This design was run with modified .lib files in place of the original ASAP7 PDK's. Gate delays, capacitances and power were changed (see the excerpt below), so these are not the results of the original ASAP7. The PDK's .lef, .gds and wire RC files are unchanged.

==> config.mk <==
export PLATFORM = asap7
export DESIGN_NAME = if_pc_fetch
export DESIGN_NICKNAME = d
export VERILOG_FILES = /design/src/rtl/if_pc_fetch_pkg.sv /design/src/rtl/if_redirect_buf.sv /design/src/rtl/if_pc_fetch.sv
export SDC_FILE = /design/constraint.sdc
export NUM_CORES = 1
export LEC_CHECK = 0
export BC_NLDM_LIB_FILES = /design/modified/asap7sc7p5t_AO_RVT_FF_nldm_211120.lib /design/modified/asap7sc7p5t_INVBUF_RVT_FF_nldm_220122.lib /design/modified/asap7sc7p5t_OA_RVT_FF_nldm_211120.lib /design/modified/asap7sc7p5t_SIMPLE_RVT_FF_nldm_211120.lib /design/modified/asap7sc7p5t_SEQ_RVT_FF_nldm_220123.lib
export BUFFER_PORTS_ARGS = -buffer_cell BUFx2_ASAP7_75t_R
export CORE_MARGIN = 1
export CORE_UTILIZATION = 42
export CORNER = BC
export CTS_CLUSTER_SIZE = 8
export DETAILED_ROUTE_END_ITERATION = 8
export PLACE_DENSITY = 0.68
export SLEW_MARGIN = 5
export SYNTH_ARGS = -nofsm -noshare
export SYNTH_HDL_FRONTEND = slang
export SYNTH_SLANG_ARGS = --single-unit
==> constraint.sdc <==
# times in ps, capacitances in fF
create_clock -name clk -period 230 [get_ports clk]
set_input_delay 34.5 -clock clk [delete_from_list [all_inputs] [get_ports clk]]
set_output_delay 34.5 -clock clk [all_outputs]
set_load 5 [all_outputs]
==> src/rtl/if_pc_fetch_pkg.sv <==
// Shared constants and types for the fetch-stage PC generator.
// ADEL is also consumed by the IF/ID register, which flags misaligned fetches.
package if_pc_fetch_pkg;

   localparam logic [31:0] PKG_RESET_PC = 32'h0000_3000;
   localparam logic [31:0] PKG_EXC_VEC  = 32'h0000_4180;
   // Instruction memory is based at the reset PC
   localparam logic [31:0] PKG_IMEM_BASE = PKG_RESET_PC;
   localparam int unsigned PKG_IMEM_AW   = 12;

   // ExcCode for address error on load/fetch
   localparam logic [4:0] ADEL = 5'd4;

   // Next-PC source, listed in priority order
   typedef enum logic [2:0] {
      SrcExc,
      SrcEret,
      SrcHold,
      SrcBr,
      SrcPend,
      SrcSeq
   } npc_sel_e;

   function automatic logic [31:0] pc_plus4(input logic [31:0] pc);
      return pc + 32'd4;
   endfunction

endpackage

==> src/rtl/if_redirect_buf.sv <==
// Buffers a branch/jump redirect that resolves while fetch is stalled, so it can be
// applied on the first unstalled edge. A flush (exception/ERET) or reset drops it.
module if_redirect_buf (
   input  logic        clk,
   input  logic        reset,
   input  logic        i_stall,
   input  logic        i_flush,
   input  logic        i_br_taken,
   input  logic [31:0] i_br_target,
   output logic        o_pend_vld,
   output logic [31:0] o_pend_tgt
);

   logic        r_pend_vld;
   logic [31:0] r_pend_tgt;

   // Capture during stall (latest redirect wins); any unstalled edge consumes or
   // supersedes the buffered target, so validity always clears there.
   always_ff @(posedge clk) begin
      if (!reset) begin
         r_pend_vld <= 1'b0;
         r_pend_tgt <= 32'h0;
      end else if (i_flush) begin
         r_pend_vld <= 1'b0;
      end else if (i_stall) begin
         if (i_br_taken) begin
            r_pend_vld <= 1'b1;
            r_pend_tgt <= i_br_target;
         end
      end else begin
         r_pend_vld <= 1'b0;
      end
   end

   assign o_pend_vld = r_pend_vld;
   assign o_pend_tgt = r_pend_tgt;

endmodule

==> src/rtl/if_pc_fetch.sv <==
// Fetch-stage PC generator feeding the IF/ID register.
// Optional performance counters are enabled by defining IF_PC_FETCH_PERF_EN.
// Targets are loaded unchanged; alignment faults are flagged downstream.
module if_pc_fetch
   import if_pc_fetch_pkg::*;
#(
   parameter logic [31:0] RESET_PC = PKG_RESET_PC,
   parameter logic [31:0] EXC_VEC  = PKG_EXC_VEC,
   parameter int unsigned IMEM_AW  = PKG_IMEM_AW
) (
   input  logic               clk,
   input  logic               reset,
   input  logic               stall,
   input  logic               br_taken,
   input  logic [31:0]        br_target,
   input  logic               is_jump_d,
   input  logic               exc_req,
   input  logic               eret,
   input  logic [31:0]        epc,
   output logic [31:0]        PC_F,
   output logic [31:0]        PC4_F,
   output logic               isj_F,
   output logic [IMEM_AW-1:0] imem_addr
`ifdef IF_PC_FETCH_PERF_EN
   ,
   output logic [31:0]        fetch_cnt,
   output logic [31:0]        stall_cnt
`endif
);

   logic [31:0] r_pc;
   logic [31:0] w_pc_d;
   logic        w_flush;
   logic        w_pend_vld;
   logic [31:0] w_pend_tgt;
   npc_sel_e    w_sel;

   assign w_flush = exc_req | eret;

   if_redirect_buf u_redirect_buf (
      .clk        (clk),
      .reset      (reset),
      .i_stall    (stall),
      .i_flush    (w_flush),
      .i_br_taken (br_taken),
      .i_br_target(br_target),
      .o_pend_vld (w_pend_vld),
      .o_pend_tgt (w_pend_tgt)
   );

   // Next-PC source selection in strict priority order
   always_comb begin
      w_sel = SrcSeq;
      if (exc_req) begin
         w_sel = SrcExc;
      end else if (eret) begin
         w_sel = SrcEret;
      end else if (stall) begin
         w_sel = SrcHold;
      end else if (br_taken) begin
         w_sel = SrcBr;
      end else if (w_pend_vld) begin
         w_sel = SrcPend;
      end
   end

   // Next-PC mux
   always_comb begin
      w_pc_d = pc_plus4(r_pc);
      unique case (w_sel)
         SrcExc:  w_pc_d = EXC_VEC;
         SrcEret: w_pc_d = epc;
         SrcHold: w_pc_d = r_pc;
         SrcBr:   w_pc_d = br_target;
         SrcPend: w_pc_d = w_pend_tgt;
         SrcSeq:  w_pc_d = pc_plus4(r_pc);
         default: w_pc_d = pc_plus4(r_pc);
      endcase
   end

   // Architectural fetch PC register
   always_ff @(posedge clk) begin
      if (!reset) begin
         r_pc <= RESET_PC;
      end else begin
         r_pc <= w_pc_d;
      end
   end

   assign PC_F      = r_pc;
   assign PC4_F     = pc_plus4(r_pc);
   assign isj_F     = is_jump_d;
   // Word offset from the memory base; out-of-range PCs simply alias
   assign imem_addr = IMEM_AW'((r_pc - RESET_PC) >> 2);

`ifdef IF_PC_FETCH_PERF_EN
   logic [31:0] r_fetch_cnt;
   logic [31:0] r_stall_cnt;

   // A flush counts as a fetch even when stall is raised, since the PC moves
   always_ff @(posedge clk) begin
      if (!reset) begin
         r_fetch_cnt <= 32'h0;
         r_stall_cnt <= 32'h0;
      end else if (!stall || w_flush) begin
         r_fetch_cnt <= r_fetch_cnt + 32'd1;
      end else begin
         r_stall_cnt <= r_stall_cnt + 32'd1;
      end
   end

   assign fetch_cnt = r_fetch_cnt;
   assign stall_cnt = r_stall_cnt;
`endif

endmodule

==> asap7_excerpts/config.mk <==
# Excerpt of asap7/config.mk
# A value set with ?= is a default, which the design's own settings replace.
export DONT_USE_CELLS          = *x1p*_ASAP7* *xp*_ASAP7*
export DONT_USE_CELLS          += SDF* ICG*
export MIN_ROUTING_LAYER       ?= M2
export MIN_CLK_ROUTING_LAYER   ?= M4
export MAX_ROUTING_LAYER       ?= M7
==> asap7_excerpts/tech.lef <==
# Excerpt of asap7/lef/asap7_tech_1x_201209.lef
LAYER M2
  TYPE ROUTING ;
  DIRECTION HORIZONTAL ;
  WIDTH 0.018 ;
  PITCH 0.045 0.036 ;
END M2
LAYER M3
  TYPE ROUTING ;
  DIRECTION VERTICAL ;
  PITCH 0.036 ;
  WIDTH 0.018 ;
END M3
LAYER M4
  TYPE ROUTING ;
  DIRECTION HORIZONTAL ;
  PITCH 0.048 ;
  WIDTH 0.024 ;
END M4
LAYER M5
  TYPE ROUTING ;
  DIRECTION VERTICAL ;
  PITCH 0.048 ;
  WIDTH 0.024 ;
END M5
LAYER M6
  TYPE ROUTING ;
  DIRECTION HORIZONTAL ;
  PITCH 0.064 ;
  WIDTH 0.032 ;
END M6
LAYER M7
  TYPE ROUTING ;
  DIRECTION VERTICAL ;
  PITCH 0.064 ;
  WIDTH 0.032 ;
  TYPE ROUTING ;
  DIRECTION VERTICAL ;
END M7
# Excerpt of asap7/lef/asap7sc7p5t_28_R_1x_220121a.lef
SITE asap7sc7p5t
  CLASS CORE ;
  SIZE 0.054 BY 0.270 ;
END asap7sc7p5t
==> asap7_excerpts/setRC.tcl <==
# Excerpt of asap7/setRC.tcl
# Resistance in kohm and capacitance in fF, per um of wire. Final timing uses extracted values instead.
set_layer_rc -layer M2 -resistance 4.62311E-02 -capacitance 1.84542E-01
set_layer_rc -layer M3 -resistance 3.63251E-02 -capacitance 1.53955E-01
set_layer_rc -layer M4 -resistance 2.03083E-02 -capacitance 1.89434E-01
set_layer_rc -layer M5 -resistance 1.93005E-02 -capacitance 1.71593E-01
set_layer_rc -layer M6 -resistance 1.18619E-02 -capacitance 1.76146E-01
set_layer_rc -layer M7 -resistance 1.25311E-02 -capacitance 1.47030E-01
set_wire_rc -signal -resistance 3.23151E-02 -capacitance 1.73323E-01
set_wire_rc -clock -resistance 5.13971E-02 -capacitance 1.44549E-01
==> asap7_excerpts/modified/cells.lib <==
/* modified .lib: these are not the original PDK's values */
/* An excerpt, not the whole library; the values are the modified ones that the flow read. It holds,
   for a selection of cell families, the type with the most total area after synthesis (run 1). Some
   cells of the worst setup path after synthesis (run 1) are included. Delay tables are given for
   some arcs of that path, cut to the rows and columns near its slews and loads. Further tables are
   examples, with their first few index points only. All files have the units and conditions of the
   first. Other cells, attributes and tables are omitted. */
/* /design/modified/asap7sc7p5t_AO_RVT_FF_nldm_211120.lib (modified) */
library (asap7sc7p5t_AO_RVT_FF_nldm_211120) {
  delay_model : table_lookup;
  capacitive_load_unit (1,ff);
  leakage_power_unit : "1pW";
  time_unit : "1ps";
  voltage_unit : "1V";
  nom_voltage : 0.77;
  lu_table_template (delay_template_7x7_x1) {
    variable_1 : input_net_transition;
    variable_2 : total_output_net_capacitance;
  }
  power_lut_template (power_template_7x7_x1) {
    variable_1 : input_transition_time;
    variable_2 : total_output_net_capacitance;
  }
  cell (AO221x1_ASAP7_75t_R) {
    area : 0.1458;
    leakage_power () {
      value : 96.2663;
    }
    pin (Y) {
      direction : output;
      function : "(A1 * A2) + (B1 * B2) + (C)";
      timing () {
        related_pin : "A1";
        timing_sense : positive_unate;
        timing_type : combinational;
        cell_rise (delay_template_7x7_x1) {
          index_1 ("5, 10, 20");
          index_2 ("0.72, 1.44");
          values ( \
            "16.7121, 18.8568", \
            "17.8358, 19.9833", \
            "20.3841, 22.5233" \
          );
        }
      }
      internal_power () {
        related_pin : "C";
        when : "(!A1 * !A2 * !B1 * !B2)";
        rise_power (power_template_7x7_x1) {
          index_1 ("5, 10");
          index_2 ("0.72, 1.44, 2.88");
          values ( \
            "0.0854724, 0.0888961, 0.0927001", \
            "0.0829649, 0.0862286, 0.0892218" \
          );
        }
      }
    }
    pin (A1) {
      direction : input;
      capacitance : 0.660741;
    }
    pin (A2) {
      direction : input;
      capacitance : 0.617667;
    }
    pin (B1) {
      direction : input;
      capacitance : 0.718748;
    }
    pin (B2) {
      direction : input;
      capacitance : 0.677358;
    }
    pin (C) {
      direction : input;
      capacitance : 0.673359;
    }
  }
}
/* /design/modified/asap7sc7p5t_INVBUF_RVT_FF_nldm_220122.lib (modified) */
library (asap7sc7p5t_INVBUF_RVT_FF_nldm_211120) {
  lu_table_template (delay_template_7x7_x1) {
    variable_1 : input_net_transition;
    variable_2 : total_output_net_capacitance;
  }
  cell (BUFx2_ASAP7_75t_R) {
    area : 0.0729;
    leakage_power () {
      value : 60.0152;
    }
    pin (Y) {
      direction : output;
      function : "A";
    }
    pin (A) {
      direction : input;
      capacitance : 0.709762;
    }
  }
  cell (BUFx6f_ASAP7_75t_R) {
    area : 0.1458;
    pin (Y) {
      direction : output;
      function : "A";
      timing () {
        related_pin : "A";
        timing_sense : positive_unate;
        timing_type : combinational;
        cell_fall (delay_template_7x7_x1) {
          index_1 ("10, 20, 40");
          index_2 ("2.88, 5.76, 11.52");
          values ( \
            "8.82097, 9.88951, 11.7117", \
            "10.8508, 11.9359, 13.7247", \
            "13.7641, 14.9094, 16.7812" \
          );
        }
      }
    }
    pin (A) {
      direction : input;
      capacitance : 1.63979;
    }
  }
  cell (INVx1_ASAP7_75t_R) {
    area : 0.04374;
    leakage_power () {
      value : 33.9208;
    }
    pin (Y) {
      direction : output;
      function : "!A";
      timing () {
        related_pin : "A";
        timing_sense : negative_unate;
        timing_type : combinational;
        cell_rise (delay_template_7x7_x1) {
          index_1 ("5, 10, 20");
          index_2 ("0.72, 1.44");
          values ( \
            "4.42733, 6.11076", \
            "5.68724, 7.54427", \
            "7.47025, 9.93696" \
          );
        }
      }
    }
    pin (A) {
      direction : input;
      capacitance : 0.704227;
    }
  }
}
/* /design/modified/asap7sc7p5t_OA_RVT_FF_nldm_211120.lib (modified) */
library (asap7sc7p5t_OA_RVT_FF_nldm_211120) {
  lu_table_template (delay_template_7x7_x1) {
    variable_1 : input_net_transition;
    variable_2 : total_output_net_capacitance;
  }
  power_lut_template (power_template_7x7_x1) {
    variable_1 : input_transition_time;
    variable_2 : total_output_net_capacitance;
  }
  cell (OA211x2_ASAP7_75t_R) {
    area : 0.11664;
    leakage_power () {
      value : 123.054;
    }
    pin (Y) {
      direction : output;
      function : "(A1 * B * C) + (A2 * B * C)";
      internal_power () {
        related_pin : "C";
        when : "(!A1 * A2 * B)";
        rise_power (power_template_7x7_x1) {
          index_1 ("5, 10, 20");
          index_2 ("1.44, 2.88");
          values ( \
            "0.212846, 0.218411", \
            "0.210873, 0.216249", \
            "0.208423, 0.212964" \
          );
        }
      }
    }
    pin (A1) {
      direction : input;
      capacitance : 0.616929;
    }
    pin (A2) {
      direction : input;
      capacitance : 0.650278;
    }
    pin (B) {
      direction : input;
      capacitance : 0.498199;
    }
    pin (C) {
      direction : input;
      capacitance : 0.509878;
    }
  }
  cell (OAI21x1_ASAP7_75t_R) {
    area : 0.11664;
    pin (Y) {
      direction : output;
      function : "(!A1 * !A2) + (!B)";
      timing () {
        related_pin : "A2";
        timing_sense : negative_unate;
        timing_type : combinational;
        cell_rise (delay_template_7x7_x1) {
          index_1 ("10, 20");
          index_2 ("0.72, 1.44");
          values ( \
            "9.06085, 11.0225", \
            "10.941, 13.1817" \
          );
        }
      }
    }
    pin (A1) {
      direction : input;
      capacitance : 1.4127;
    }
    pin (A2) {
      direction : input;
      capacitance : 1.22997;
    }
    pin (B) {
      direction : input;
      capacitance : 1.57193;
    }
  }
}
/* /design/modified/asap7sc7p5t_SIMPLE_RVT_FF_nldm_211120.lib (modified) */
library (asap7sc7p5t_SIMPLE_RVT_FF_nldm_250407) {
  lu_table_template (delay_template_7x7) {
    variable_1 : input_net_transition;
    variable_2 : total_output_net_capacitance;
  }
  cell (AND2x2_ASAP7_75t_R) {
    area : 0.08748;
    cell_leakage_power : 95.0451;
    leakage_power () {
      value : 95.0451;
    }
    pin (Y) {
      direction : output;
      function : "(A * B)";
      timing () {
        related_pin : "B";
        timing_sense : positive_unate;
        timing_type : combinational;
        cell_rise (delay_template_7x7) {
          index_1 ("10, 20, 40");
          index_2 ("2.88, 5.76");
          values ( \
            "20.3587, 25.1233", \
            "23.2905, 28.0777", \
            "27.2247, 32.0675" \
          );
        }
      }
    }
    pin (A) {
      direction : input;
      capacitance : 0.695598;
    }
    pin (B) {
      direction : input;
      capacitance : 0.709724;
    }
  }
  cell (NAND2x1_ASAP7_75t_R) {
    area : 0.08748;
    cell_leakage_power : 84.7064;
    leakage_power () {
      value : 84.7064;
    }
    pin (Y) {
      direction : output;
      function : "(!A) + (!B)";
      timing () {
        related_pin : "A";
        timing_sense : negative_unate;
        timing_type : combinational;
        cell_rise (delay_template_7x7) {
          index_1 ("5, 10");
          index_2 ("0.72, 1.44, 2.88");
          values ( \
            "7.75494, 9.7572, 13.6493", \
            "9.39398, 11.4082, 15.3268" \
          );
        }
      }
    }
    pin (A) {
      direction : input;
      capacitance : 1.15451;
    }
    pin (B) {
      direction : input;
      capacitance : 1.15619;
    }
  }
  cell (NOR2x1_ASAP7_75t_R) {
    area : 0.08748;
    cell_leakage_power : 49.084;
    leakage_power () {
      value : 49.084;
    }
    pin (Y) {
      direction : output;
      function : "(!A * !B)";
      timing () {
        related_pin : "A";
        timing_sense : negative_unate;
        timing_type : combinational;
        cell_rise (delay_template_7x7) {
          index_1 ("5, 10, 20");
          index_2 ("0.72, 1.44, 2.88");
          values ( \
            "7.68816, 9.82867, 14.0152", \
            "9.06912, 11.278, 15.4855", \
            "10.8482, 13.4818, 18.157" \
          );
        }
      }
    }
    pin (A) {
      direction : input;
      capacitance : 1.41627;
    }
    pin (B) {
      direction : input;
      capacitance : 1.43545;
    }
  }
  cell (OR3x2_ASAP7_75t_R) {
    area : 0.10206;
    pin (Y) {
      direction : output;
      function : "(A) + (B) + (C)";
      timing () {
        related_pin : "A";
        timing_sense : positive_unate;
        timing_type : combinational;
        cell_fall (delay_template_7x7) {
          index_1 ("5, 10");
          index_2 ("2.88, 5.76, 11.52");
          values ( \
            "17.9602, 21.2696, 26.8223", \
            "18.8074, 22.1179, 27.6704" \
          );
        }
      }
      timing () {
        related_pin : "B";
        timing_sense : positive_unate;
        timing_type : combinational;
        cell_fall (delay_template_7x7) {
          index_1 ("5, 10, 20");
          index_2 ("2.88, 5.76");
          values ( \
            "18.7787, 22.0802", \
            "19.5196, 22.8249", \
            "21.0855, 24.3926" \
          );
        }
      }
    }
    pin (A) {
      direction : input;
      capacitance : 0.909854;
    }
    pin (B) {
      direction : input;
      capacitance : 0.852256;
    }
    pin (C) {
      direction : input;
      capacitance : 0.894337;
    }
  }
  cell (OR4x1_ASAP7_75t_R) {
    area : 0.10206;
    cell_leakage_power : 45.7544;
    leakage_power () {
      value : 45.7544;
    }
    pin (Y) {
      direction : output;
      function : "(A) + (B) + (C) + (D)";
      timing () {
        related_pin : "A";
        timing_sense : positive_unate;
        timing_type : combinational;
        cell_fall (delay_template_7x7) {
          index_1 ("40, 80");
          index_2 ("0.72, 1.44, 2.88");
          values ( \
            "21.2318, 23.3079, 26.6527", \
            "26.3589, 28.4185, 31.7529" \
          );
        }
      }
    }
    pin (A) {
      direction : input;
      capacitance : 0.913133;
    }
    pin (B) {
      direction : input;
      capacitance : 0.852967;
    }
    pin (C) {
      direction : input;
      capacitance : 0.851144;
    }
    pin (D) {
      direction : input;
      capacitance : 0.876316;
    }
  }
  cell (XNOR2x2_ASAP7_75t_R) {
    area : 0.16038;
    cell_leakage_power : 183.694;
    leakage_power () {
      value : 183.694;
    }
    pin (Y) {
      direction : output;
      function : "(A * B) + (!A * !B)";
      timing () {
        related_pin : "A";
        timing_sense : non_unate;
        timing_type : combinational;
        cell_rise (delay_template_7x7) {
          index_1 ("5, 10, 20");
          index_2 ("1.44, 2.88, 5.76");
          values ( \
            "21.15, 23.4628, 27.615", \
            "22.3285, 24.6468, 28.7948", \
            "24.3912, 26.7065, 30.8652" \
          );
        }
      }
    }
    pin (A) {
      direction : input;
      capacitance : 1.13635;
    }
    pin (B) {
      direction : input;
      capacitance : 1.06506;
    }
  }
}
/* /design/modified/asap7sc7p5t_SEQ_RVT_FF_nldm_220123.lib (modified) */
library (asap7sc7p5t_SEQ_RVT_FF_nldm_220123) {
  lu_table_template (delay_template_7x7) {
    variable_1 : input_net_transition;
    variable_2 : total_output_net_capacitance;
  }
  power_lut_template (passive_power_template_7x1) {
    variable_1 : input_transition_time;
  }
  cell (DFFHQNx1_ASAP7_75t_R) {
    area : 0.2916;
    leakage_power () {
      value : 192.893;
    }
    pin (QN) {
      direction : output;
      function : "IQN";
      timing () {
        related_pin : "CLK";
        timing_sense : non_unate;
        timing_type : rising_edge;
        cell_fall (delay_template_7x7) {
          index_1 ("5, 10");
          index_2 ("2.88, 5.76, 11.52");
          values ( \
            "32.8367, 39.8361, 51.5104", \
            "34.0451, 41.0437, 52.7064" \
          );
        }
      }
    }
    pin (CLK) {
      direction : input;
      capacitance : 0.751694;
      internal_power () {
        when : "(!D * !QN)";
        fall_power (passive_power_template_7x1) {
          index_1 ("5, 10");
          values ( \
            "0.481759, 0.47787" \
          );
        }
      }
    }
    pin (D) {
      direction : input;
      capacitance : 0.894744;
    }
    ff (IQN,IQNN) {
      clocked_on : "CLK";
      next_state : "!D";
    }
  }
}
# results with the modified .lib
# Use of the excerpt's cells after synthesis (run 1)
[synth_cell_usage] cell="DFFHQNx1" n=65 area_um2=18.954
[synth_cell_usage] cell="OA211x2" n=43 area_um2=5.016
[synth_cell_usage] cell="AO221x1" n=26 area_um2=3.791
[synth_cell_usage] cell="NAND2x1" n=39 area_um2=3.412
[synth_cell_usage] cell="BUFx2" n=41 area_um2=2.989
[synth_cell_usage] cell="INVx1" n=65 area_um2=2.843
[synth_cell_usage] cell="XNOR2x2" n=12 area_um2=1.925
[synth_cell_usage] cell="OR4x1" n=18 area_um2=1.837
[synth_cell_usage] cell="AND2x2" n=19 area_um2=1.662
[synth_cell_usage] cell="NOR2x1" n=15 area_um2=1.312
[synth_cell_usage] cell="OAI21x1" n=7 area_um2=0.816
[synth_cell_usage] cell="OR3x2" n=6 area_um2=0.612
[synth_cell_usage] cell="BUFx6f" n=2 area_um2=0.292
[synth_cell_usage] cell="other types (25)" n=147 area_um2=16.300
[synth_cell_usage] cell="all cells" n=505 area_um2=61.761

# Cell delays on the worst setup path before layout (run 1)
# No wires, ideal clock.
[synth_launch] path_type="register -> output" launch_clock_arrival_ps=0.0
[synth_path_arcs] cell="DFFHQNx1" pins="CLK to QN" edge_in_out="rise to fall" in_slew_ps=0.0 fanout=7 output_load_fF=10.63 arc_delay_ps=48.5 t_out_ps=48.5
[synth_path_arcs] cell="OR4x1" pins="A to Y" edge_in_out="fall to fall" in_slew_ps=47.9 fanout=1 output_load_fF=1.64 arc_delay_ps=24.8 t_out_ps=73.3
[synth_path_arcs] cell="BUFx6f" pins="A to Y" edge_in_out="fall to fall" in_slew_ps=10.8 fanout=10 output_load_fF=9.76 arc_delay_ps=11.3 t_out_ps=84.6
[synth_path_arcs] cell="OR3x2" pins="A to Y" edge_in_out="fall to fall" in_slew_ps=7.7 fanout=4 output_load_fF=5.83 arc_delay_ps=21.8 t_out_ps=106.4
[synth_path_arcs] cell="BUFx6f" pins="A to Y" edge_in_out="fall to fall" in_slew_ps=14.8 fanout=10 output_load_fF=9.73 arc_delay_ps=12.1 t_out_ps=118.5
[synth_path_arcs] cell="OR3x2" pins="B to Y" edge_in_out="fall to fall" in_slew_ps=7.8 fanout=5 output_load_fF=4.55 arc_delay_ps=21.1 t_out_ps=139.6
[synth_path_arcs] cell="OAI21x1" pins="A2 to Y" edge_in_out="fall to rise" in_slew_ps=12.8 fanout=2 output_load_fF=1.30 arc_delay_ps=11.2 t_out_ps=150.8
[synth_path_arcs] cell="AND2x2" pins="B to Y" edge_in_out="rise to rise" in_slew_ps=16.2 fanout=1 output_load_fF=5.00 arc_delay_ps=25.7 t_out_ps=176.5
[synth_capture] arrival_time_ps=176.5 required_ps=195.5 slack_ps=19.0

# results with the modified .lib
==> results of run 1 <==
## path summary, 6_finish.rpt
| path | to | slack [ps] | cells past startpoint |
|---|---|---|---|
| max | PC4_F[24] | 3 | 6 |
| min | u_redirect_buf.o_pend_tgt[29]$_SDFFE_PN0P_ | 22 | 2 |
| max reg2reg | PC_F[13]$_SDFFE_PN1N_ | 60 | 8 |
| min reg2reg | PC_F[30]$_SDFFE_PN0N_ | 40 | 1 |
## per-stage QoR
stage / power (mW) / setup slack [ps] / instance area (um^2) / hold WS, ps
2_1_floorplan: 0.531 / 19.0 / 61.8 / 36.3
3_3_place_gp: 0.594 / 20.5 / 72.6 / 40.3
3_5_place_dp: 0.595 / 19.5 / 72.6 / 40.5
4_1_cts: 0.863 / 0.480 / 74.7 / 22.0
5_1_grt: 0.893 / -1.26 / 75.7 / 20.6
6_report: 0.865 / 2.93 / 75.7 / 21.9
## placed cells by master, fill, tap and decap left out, types with 8 or more instances in the layout
cell and instances:
AND2x2 19, AND4x1 8, AO21x1 23, AO221x1 26
AO32x1 8, BUFx2 145, BUFx3 33, BUFx4 10
DFFHQNx1 58, INVx1 65, NAND2x1 39, NOR2x1 15
OA211x2 43, OA21x2 27, OR2x2 11, OR3x1 15
OR4x1 17, XNOR2x2 12
## repair_timing
action / in CTS / in global routing
pin swaps: 1 / 5
resized for setup: 6 / 4
endpoints found under the setup margin: 10 / 9
setup buffers: 4 / 11
cloned: 1 / 0
## metal layers
metal	part of all wire [%]	vias up	GRT usage (%)
M1	-	2088	-
M2	37	2975	22.9
M3	46	436	19.3
M4	11	114	3.08
M5	6.3	0	3.99
M6	0	0	0
M7	0	-	0
## registers in the layout (all words and copies together), names as in the netlist
| name | cells |
|---|---|
| PC_F | 32 |
| u_redirect_buf.o_pend_tgt | 32 |
| u_redirect_buf.o_pend_vld | 1 |
## cell families (layout without fill, tap and decap cells)
logic type,after synthesis,after routing,synth area share [%]
AOI/OAI and AO/OA,157,157,31.0
and+or+nand+nor,151,152,23.0
buffers and inverters,116,259,11.1
DFF,65,65,30.7
xor gates and xnor gates,16,16,4.20
## report_power, final
group / total [mW] / leakage (nW) / switching [mW] / internal, mW
clock network: 0.272 / 0.819 / 0.205 / 0.0667
registers: 0.325 / 13.9 / 0.0248 / 0.300
logic: 0.268 / 33.8 / 0.178 / 0.0900
total: 0.865 / 48.5 / 0.408 / 0.457
## worst max-delay path: stages, from the launching register on
cell	delay [ps]
DFFHQNx2	40
OR4x1	24
OR3x2	24
OR3x2	24
OAI21x1	12
AND2x2	19
BUFx2	13
## layout make-up
| cell class | count | area (um^2) | share of cell area, % |
|---|---|---|---|
| Multi-Input combinational cell | 325 | 36.2 | 47.8 |
| Sequential cell | 65 | 19.1 | 25.2 |
| Timing Repair Buffer | 179 | 13.6 | 18.0 |
| Inverter | 65 | 2.84 | 3.75 |
| Tap cell | 88 | 2.57 | 3.39 |
| Clock buffer | 11 | 1.17 | 1.54 |
| Clock inverter | 4 | 0.292 | 0.385 |
==> flow_summary.json, run 1 <==
{
  "relSlewSlack_pct": 75.8,
  "numCtsBuffers": 9,
  "syn_inst": 505,
  "yosysTopAreaCell": "DFFHQNx1",
  "cp.arrival_ps": 193,
  "viasPerCell": 7.62,
  "antennaDiodeCount": 0,
  "clk_path_buf_depth": 2,
  "clkTransAtPathRegs_ps": 15,
  "drt_iter0_drc": 195,
  "outcome": "completed",
  "die_x_um": 14.1,
  "cts_tree": "done",
  "ir_worst_vdd_mv": 4.01,
  "final_cells": 737,
  "wl_m4_um": 188,
  "wl_per_cell_um": 2.29,
  "hpwl_um": 1270,
  "avgSynthCellArea_um2": 0.122,
  "overflow": 0,
  "power_leakage_nw": 48.5,
  "synth_seq_area_share_pct": 30.7,
  "utilization_pct": 52.7,
  "port_buffers": 145,
  "dr.pass1.iters": 4,
  "final_layout_size_suffix_gt1_share_pct": 51.8,
  "grt_pass1_wl_um": 2540,
  "min_period_ps": 227,
  "finalSetupViolCount": 0,
  "ys_types": 38,
  "power_density_nw_per_um2": 11400,
  "wl_um": 1690,
  "die_h_um": 14.1,
  "hold_violations": 0,
  "worstSkewPairLatency_ps": 32,
  "synth_top_cell_area_share_pct": 30.7,
  "synth.cell_area_um2": 61.8,
  "wl_m3_um": 775,
  "nets": 716,
  "core_area_um2": 144,
  "cts_root_buf": "BUFx4",
  "worstSetupEndpointType": "output port",
  "clock-sinks": 65,
  "initial_core_util_pct": 43.0,
  "synthesis.nets": 576,
  "max_freq_mhz": 4400,
  "cp-startpoint": "PC_F[12]$_SDFFE_PN1N_",
  "dr_total_vias": 5613,
  "cp_data_required_time_ps": 196,
  "gp_congestion": 0.576,
  "fill_cells": 822,
  "finalSetupTns_ps": 0,
  "m2Wirelength_um": 620,
  "hp-start": "br_target[29]",
  "die-area_um2": 200,
  "slew_violations": 0,
  "r2r-start": "PC_F[3]$_SDFFE_PN0N_",
  "drc": 0,
  "hold_buffers": 0,
  "drv_cap": 0,
  "synth_seq_cells": 65,
  "async_reset_ff_share_pct": 0,
  "synth_common_cells": "65 x DFFHQNx1, 65 x INVx1, 43 x OA211x2",
  "antenna_left": 0,
  "finalCritPeriodShare_pct": 98.7,
  "rows": 44,
  "synth_ff_type": "DFFHQNx1",
  "area_growth_syn_to_layout_pct": 22.6,
  "crit_fanout": 5,
  "ioPinCount": 148,
  "yosys_warnings": 1,
  "finClkSkew_ps": 2.94,
  "synthTopCellsByArea": "DFFHQNx1 31%, OA211x2 8.1%, AO221x1 6.1%, NAND2x1 5.5%, BUFx2 4.8%",
  "rsz0062_at_grt": "true",
  "worstMarginPinSlew_ps": 77.3,
  "path_class": "reg2out",
  "dp.cells": 706,
  "holdCritPathClass": "in2reg",
  "grt_util_all_layers_pct": 10.1,
  "grt_pass1_vias": 5125,
  "h-tree-depth": 3,
  "grt_max_degree": 49,
  "cp-start-kind": "register"
}
Note: power is estimated with default switching activity, not from simulation.
==> inputs of run 2 (changes only) <==
clock period = 265 ps   (was 230 ps; I/O delays follow)
# results with the modified .lib
==> flow_summary.json, run 2 (same netlist as run 1, synthesis figures left out) <==
{
  "outcome": "completed",
  "wl_um": 1670,
  "cp_data_required_time_ps": 225,
  "final_cell_mix": "145 x BUFx2, 65 x DFFHQNx1, 65 x INVx1",
  "cp-start-kind": "register",
  "ioPinCount": 148,
  "crit_family": "simple AND/OR/NAND/NOR gates",
  "worstSetupEndpointType": "output port",
  "gp_congestion": 0.567,
  "finalSetupViolCount": 0,
  "layout_commonest_cell": "BUFx2",
  "clock-sinks": 65,
  "critPathSlowestCell": "DFFHQNx1",
  "final_cells": 714,
  "drt_iter0_drc": 215,
  "dp.cells": 698,
  "power_leakage_nw": 46.6,
  "grt_pass1_vias": 5142,
  "hold_violations": 0,
  "drc": 0,
  "die_x_um": 14.1,
  "grt_pass1_wl_um": 2530,
  "postPlaceCellArea_um2": 72.0,
  "core_area_um2": 144,
  "fin_ws_ps": 15.0,
  "finClkSkew_ps": 2.22,
  "dr_total_vias": 5424,
  "overflow": 0,
  "rsz0062_at_grt": "false",
  "final_layout_size_suffix_gt1_share_pct": 48.6,
  "cts_resized": 0,
  "holdCritPathClass": "in2reg",
  "worstSkewPairLatency_ps": 32,
  "nets": 692,
  "path_class": "reg2out",
  "antennaDiodeCount": 0,
  "finalSetupTns_ps": 0,
  "path_buf_inv": 1,
  "area_growth_syn_to_layout_pct": 19.6,
  "place_ws_ps": 35.9,
  "power_density_nw_per_um2": 10400,
  "finalCritPeriodShare_pct": 94.3,
  "antenna_left": 0,
  "rows": 44,
  "h-tree-depth": 3,
  "die_h_um": 14.1,
  "viasPerCell": 7.60,
  "postCtsSetupBuffers": 0,
  "numCtsBuffers": 9,
  "hold_buffers": 0,
  "max_freq_mhz": 4000,
  "relSlewSlack_pct": 71.7,
  "drv_cap": 0,
  "dr.pass1.iters": 4,
  "cpPeakStageDelay_ps": 44,
  "grt_util_all_layers_pct": 10.1,
  "finish.instance_area_um2": 73.9,
  "hpwl_um": 1260,
  "finalPower_uw": 769,
  "grt_max_degree": 56,
  "die-area_um2": 200,
  "slew_violations": 0,
  "initial_core_util_pct": 43.0,
  "min_period_ps": 250,
  "crit_fanout": 13,
  "ir_worst_vdd_mv": 2.56,
  "cts_tree": "done",
  "clk_path_buf_depth": 2,
  "wl_per_cell_um": 2.33,
  "port_buffers": 145,
  "worstPathCellList": "OR4x1 > OR3x2 > NOR3x1 > XNOR2x2 > BUFx2",
  "cts_root_buf": "BUFx4",
  "worstMarginPinSlew_ps": 90.7,
  "cp.arrival_ps": 210,
  "clkTransAtPathRegs_ps": 14
}
run 2: changes by cell type in the layout (fill, tap and decap cells not counted), sizes merged:
cell and delta:
BUF -20, INV -2, OR3 -1
run 2: per-stage QoR:
step                      utilization (%)  hold slack, ps
after global placement               50.1            40.2
after detailed placement             50.1            40.5
after floorplan                         -            36.3
after CTS                            51.4            27.1
after global routing                 51.4            26.0
final                                51.4            27.5
run 2: layout make-up:
class,count,area (um^2)
clock buffers,14,1.69
fillers,774,69.8
repair buffers,156,11.7
clock inverters,2,0.146
inverters,65,2.84
multi-input cells,324,36.0
well taps,88,2.57
flip-flops and latches,65,19.0
run 2: layer usage:
layer	wire length, um	vias up	global-route usage, %
M7	0	-	0
M6	0	0	0
M5	122	2	5.28
M4	192	121	2.67
M3	731	446	18.5
M2	620	2817	23.2
M1	-	2038	-
run 2: worst paths after layout:
path	startpoint	to	slack, ps	cells past startpoint
worst max-delay path	PC_F[2]$_SDFFE_PN0N_	PC4_F[26]	15	5
worst min-delay path	br_target[6]	u_redirect_buf.o_pend_tgt[6]$_SDFFE_PN0P_	28	2
worst max register to register	PC_F[2]$_SDFFE_PN0N_	PC_F[26]$_SDFFE_PN0N_	80	5
worst min register to register	PC_F[30]$_SDFFE_PN0N_	PC_F[30]$_SDFFE_PN0N_	40	1
run 2: where the power goes:
| group | switching (mW) | total [mW] | internal [mW] |
|---|---|---|---|
| sequential | 0.0265 | 0.287 | 0.260 |
| clock | 0.179 | 0.262 | 0.0827 |
| combinational | 0.147 | 0.221 | 0.0742 |
==> inputs of run 3 (changes only) <==
CORE_ASPECT_RATIO = 0.5   (was default)
clock period = 310 ps   (was 265 ps; I/O delays follow)
# results with the modified .lib
==> flow_summary.json, run 3 (same netlist as run 1, synthesis figures left out) <==
{
  "cts_tree": "done",
  "min_period_ps": 280,
  "h-tree-depth": 3,
  "final_layout_size_suffix_gt1_share_pct": 48.1,
  "hold_violations": 0,
  "gp_congestion": 0.608,
  "power_leakage_nw": 46.0,
  "hold_buffers": 0,
  "slew_violations": 0,
  "drv_cap": 0,
  "final_cell_mix": "145 x BUFx2, 65 x DFFHQNx1, 65 x INVx1",
  "holdPathStages": 2,
  "cp.arrival_ps": 234,
  "finalCritPeriodShare_pct": 90.3,
  "ir_worst_vdd_mv": 2.40,
  "outcome": "completed",
  "holdCritPathClass": "in2reg",
  "initial_core_util_pct": 43.1,
  "wl_per_cell_um": 2.45,
  "path_class": "reg2out",
  "grt_pass1_wl_um": 2520,
  "worstSkewPairLatency_ps": 33,
  "grt_util_all_layers_pct": 9.98,
  "drt_iter0_drc": 221,
  "cp_data_required_time_ps": 264,
  "multiInputGateArea_um2": 36.0,
  "ioPinCount": 148,
  "reg2regPathDepth": 5,
  "postCtsSetupBuffers": 0,
  "worstMarginPinSlew_ps": 133,
  "numCtsBuffers": 9,
  "relSlewSlack_pct": 58.3,
  "cts_root_buf": "BUFx4",
  "grt_max_degree": 59,
  "grt_pass1_vias": 4989,
  "hold_end": "u_redirect_buf.o_pend_tgt[10]$_SDFFE_PN0P_",
  "cp-start-kind": "register",
  "finalSetupViolCount": 0,
  "rows": 31,
  "die-area_um2": 203,
  "rsz0062_at_grt": "false",
  "layout_commonest_cell": "BUFx2",
  "dp.cells": 667,
  "power_density_nw_per_um2": 9140,
  "dr.pass1.iters": 6,
  "r2r-start": "PC_F[2]$_SDFFE_PN0N_",
  "finalSetupTns_ps": 0,
  "crit_fanout": 13,
  "place_ws_ps": 66.2,
  "max_freq_mhz": 3570,
  "viasPerCell": 7.84,
  "area_growth_syn_to_layout_pct": 17.5,
  "antenna_left": 0,
  "rr_endpoint": "PC_F[19]$_SDFFE_PN0N_",
  "hp-start": "br_target[10]",
  "worstSetupEndpointType": "output port",
  "antennaDiodeCount": 0,
  "hpwl_um": 1260,
  "fill_cells": 794,
  "fin_ws_ps": 30.0,
  "clkTransAtPathRegs_ps": 14,
  "nets": 687,
  "ff2ff_setup_slack_ps": 103,
  "wl_um": 1670,
  "cts_resized": 0,
  "die_h_um": 10.6,
  "seqCellArea_um2": 19.0,
  "overflow": 0,
  "core_area_um2": 143,
  "clock-sinks": 65,
  "drc": 0,
  "dr_total_vias": 5356,
  "clk_path_buf_depth": 2,
  "final_cells": 683,
  "die_x_um": 19.1,
  "finClkSkew_ps": 2.84,
  "port_buffers": 145
}
## run 3: report_power, final
| part | internal (mW) | switching (mW) | leakage (nW) | total [mW] |
|---|---|---|---|---|
| Sequential | 0.222 | 0.0227 | 13.5 | 0.245 |
| Combinational | 0.0631 | 0.125 | 31.4 | 0.188 |
| Clock | 0.0745 | 0.156 | 1.10 | 0.230 |
## run 3: worst max-delay path by stage
stage | start | to | slack [ps] | cells past startpoint
after CTS | PC_F[2]$_SDFFE_PN0N_ | PC4_F[19] | 32 | 5
after floorplan | PC_F[2]$_SDFFE_PN0N_ | PC4_F[24] | 87 | 7
after global routing | PC_F[2]$_SDFFE_PN0N_ | PC4_F[19] | 24 | 5
after detailed placement | exc_req | PC_F[17]$_SDFFE_PN0N_ | 66 | 6
after global placement | exc_req | PC_F[17]$_SDFFE_PN0N_ | 69 | 6
final | PC_F[2]$_SDFFE_PN0N_ | PC4_F[19] | 30 | 5
## run 3: final cells by class
type / instances / area share [%]
tap: 62 / 2.49
inverter: 65 / 3.92
multi-input combinational: 324 / 49.5
clock inverter: 1 / 0.161
clock buffer: 15 / 2.47
sequential: 65 / 26.1
timing repair buffer: 151 / 15.3
## run 3: layer usage
layer	up-vias	track usage, %	wire [um]
M1	2027	-	-
M2	2822	22.7	647
M3	391	18.8	755
M4	114	3.48	175
M5	2	3.79	92
M6	0	0	0
M7	-	0	0
## run 3: metrics by stage
| step | util, % | hold slack [ps] | instance area (um^2) | power, mW |
|---|---|---|---|---|
| after floorplan | - | 36.3 | 61.8 | 0.394 |
| after global placement | 49.3 | 38.7 | 70.7 | 0.439 |
| after detailed placement | 49.3 | 39.3 | 70.7 | 0.439 |
| after CTS | 50.6 | 33.5 | 72.6 | 0.665 |
| after global routing | 50.6 | 32.9 | 72.6 | 0.683 |
| final | 50.6 | 33.4 | 72.6 | 0.663 |
## run 3: critical path: stages (launching register included)
cell and delay (ps):
DFFHQNx1 44, OR4x1 40, OR3x2 35, NOR2x1 30
XNOR2x2 30, BUFx2 13
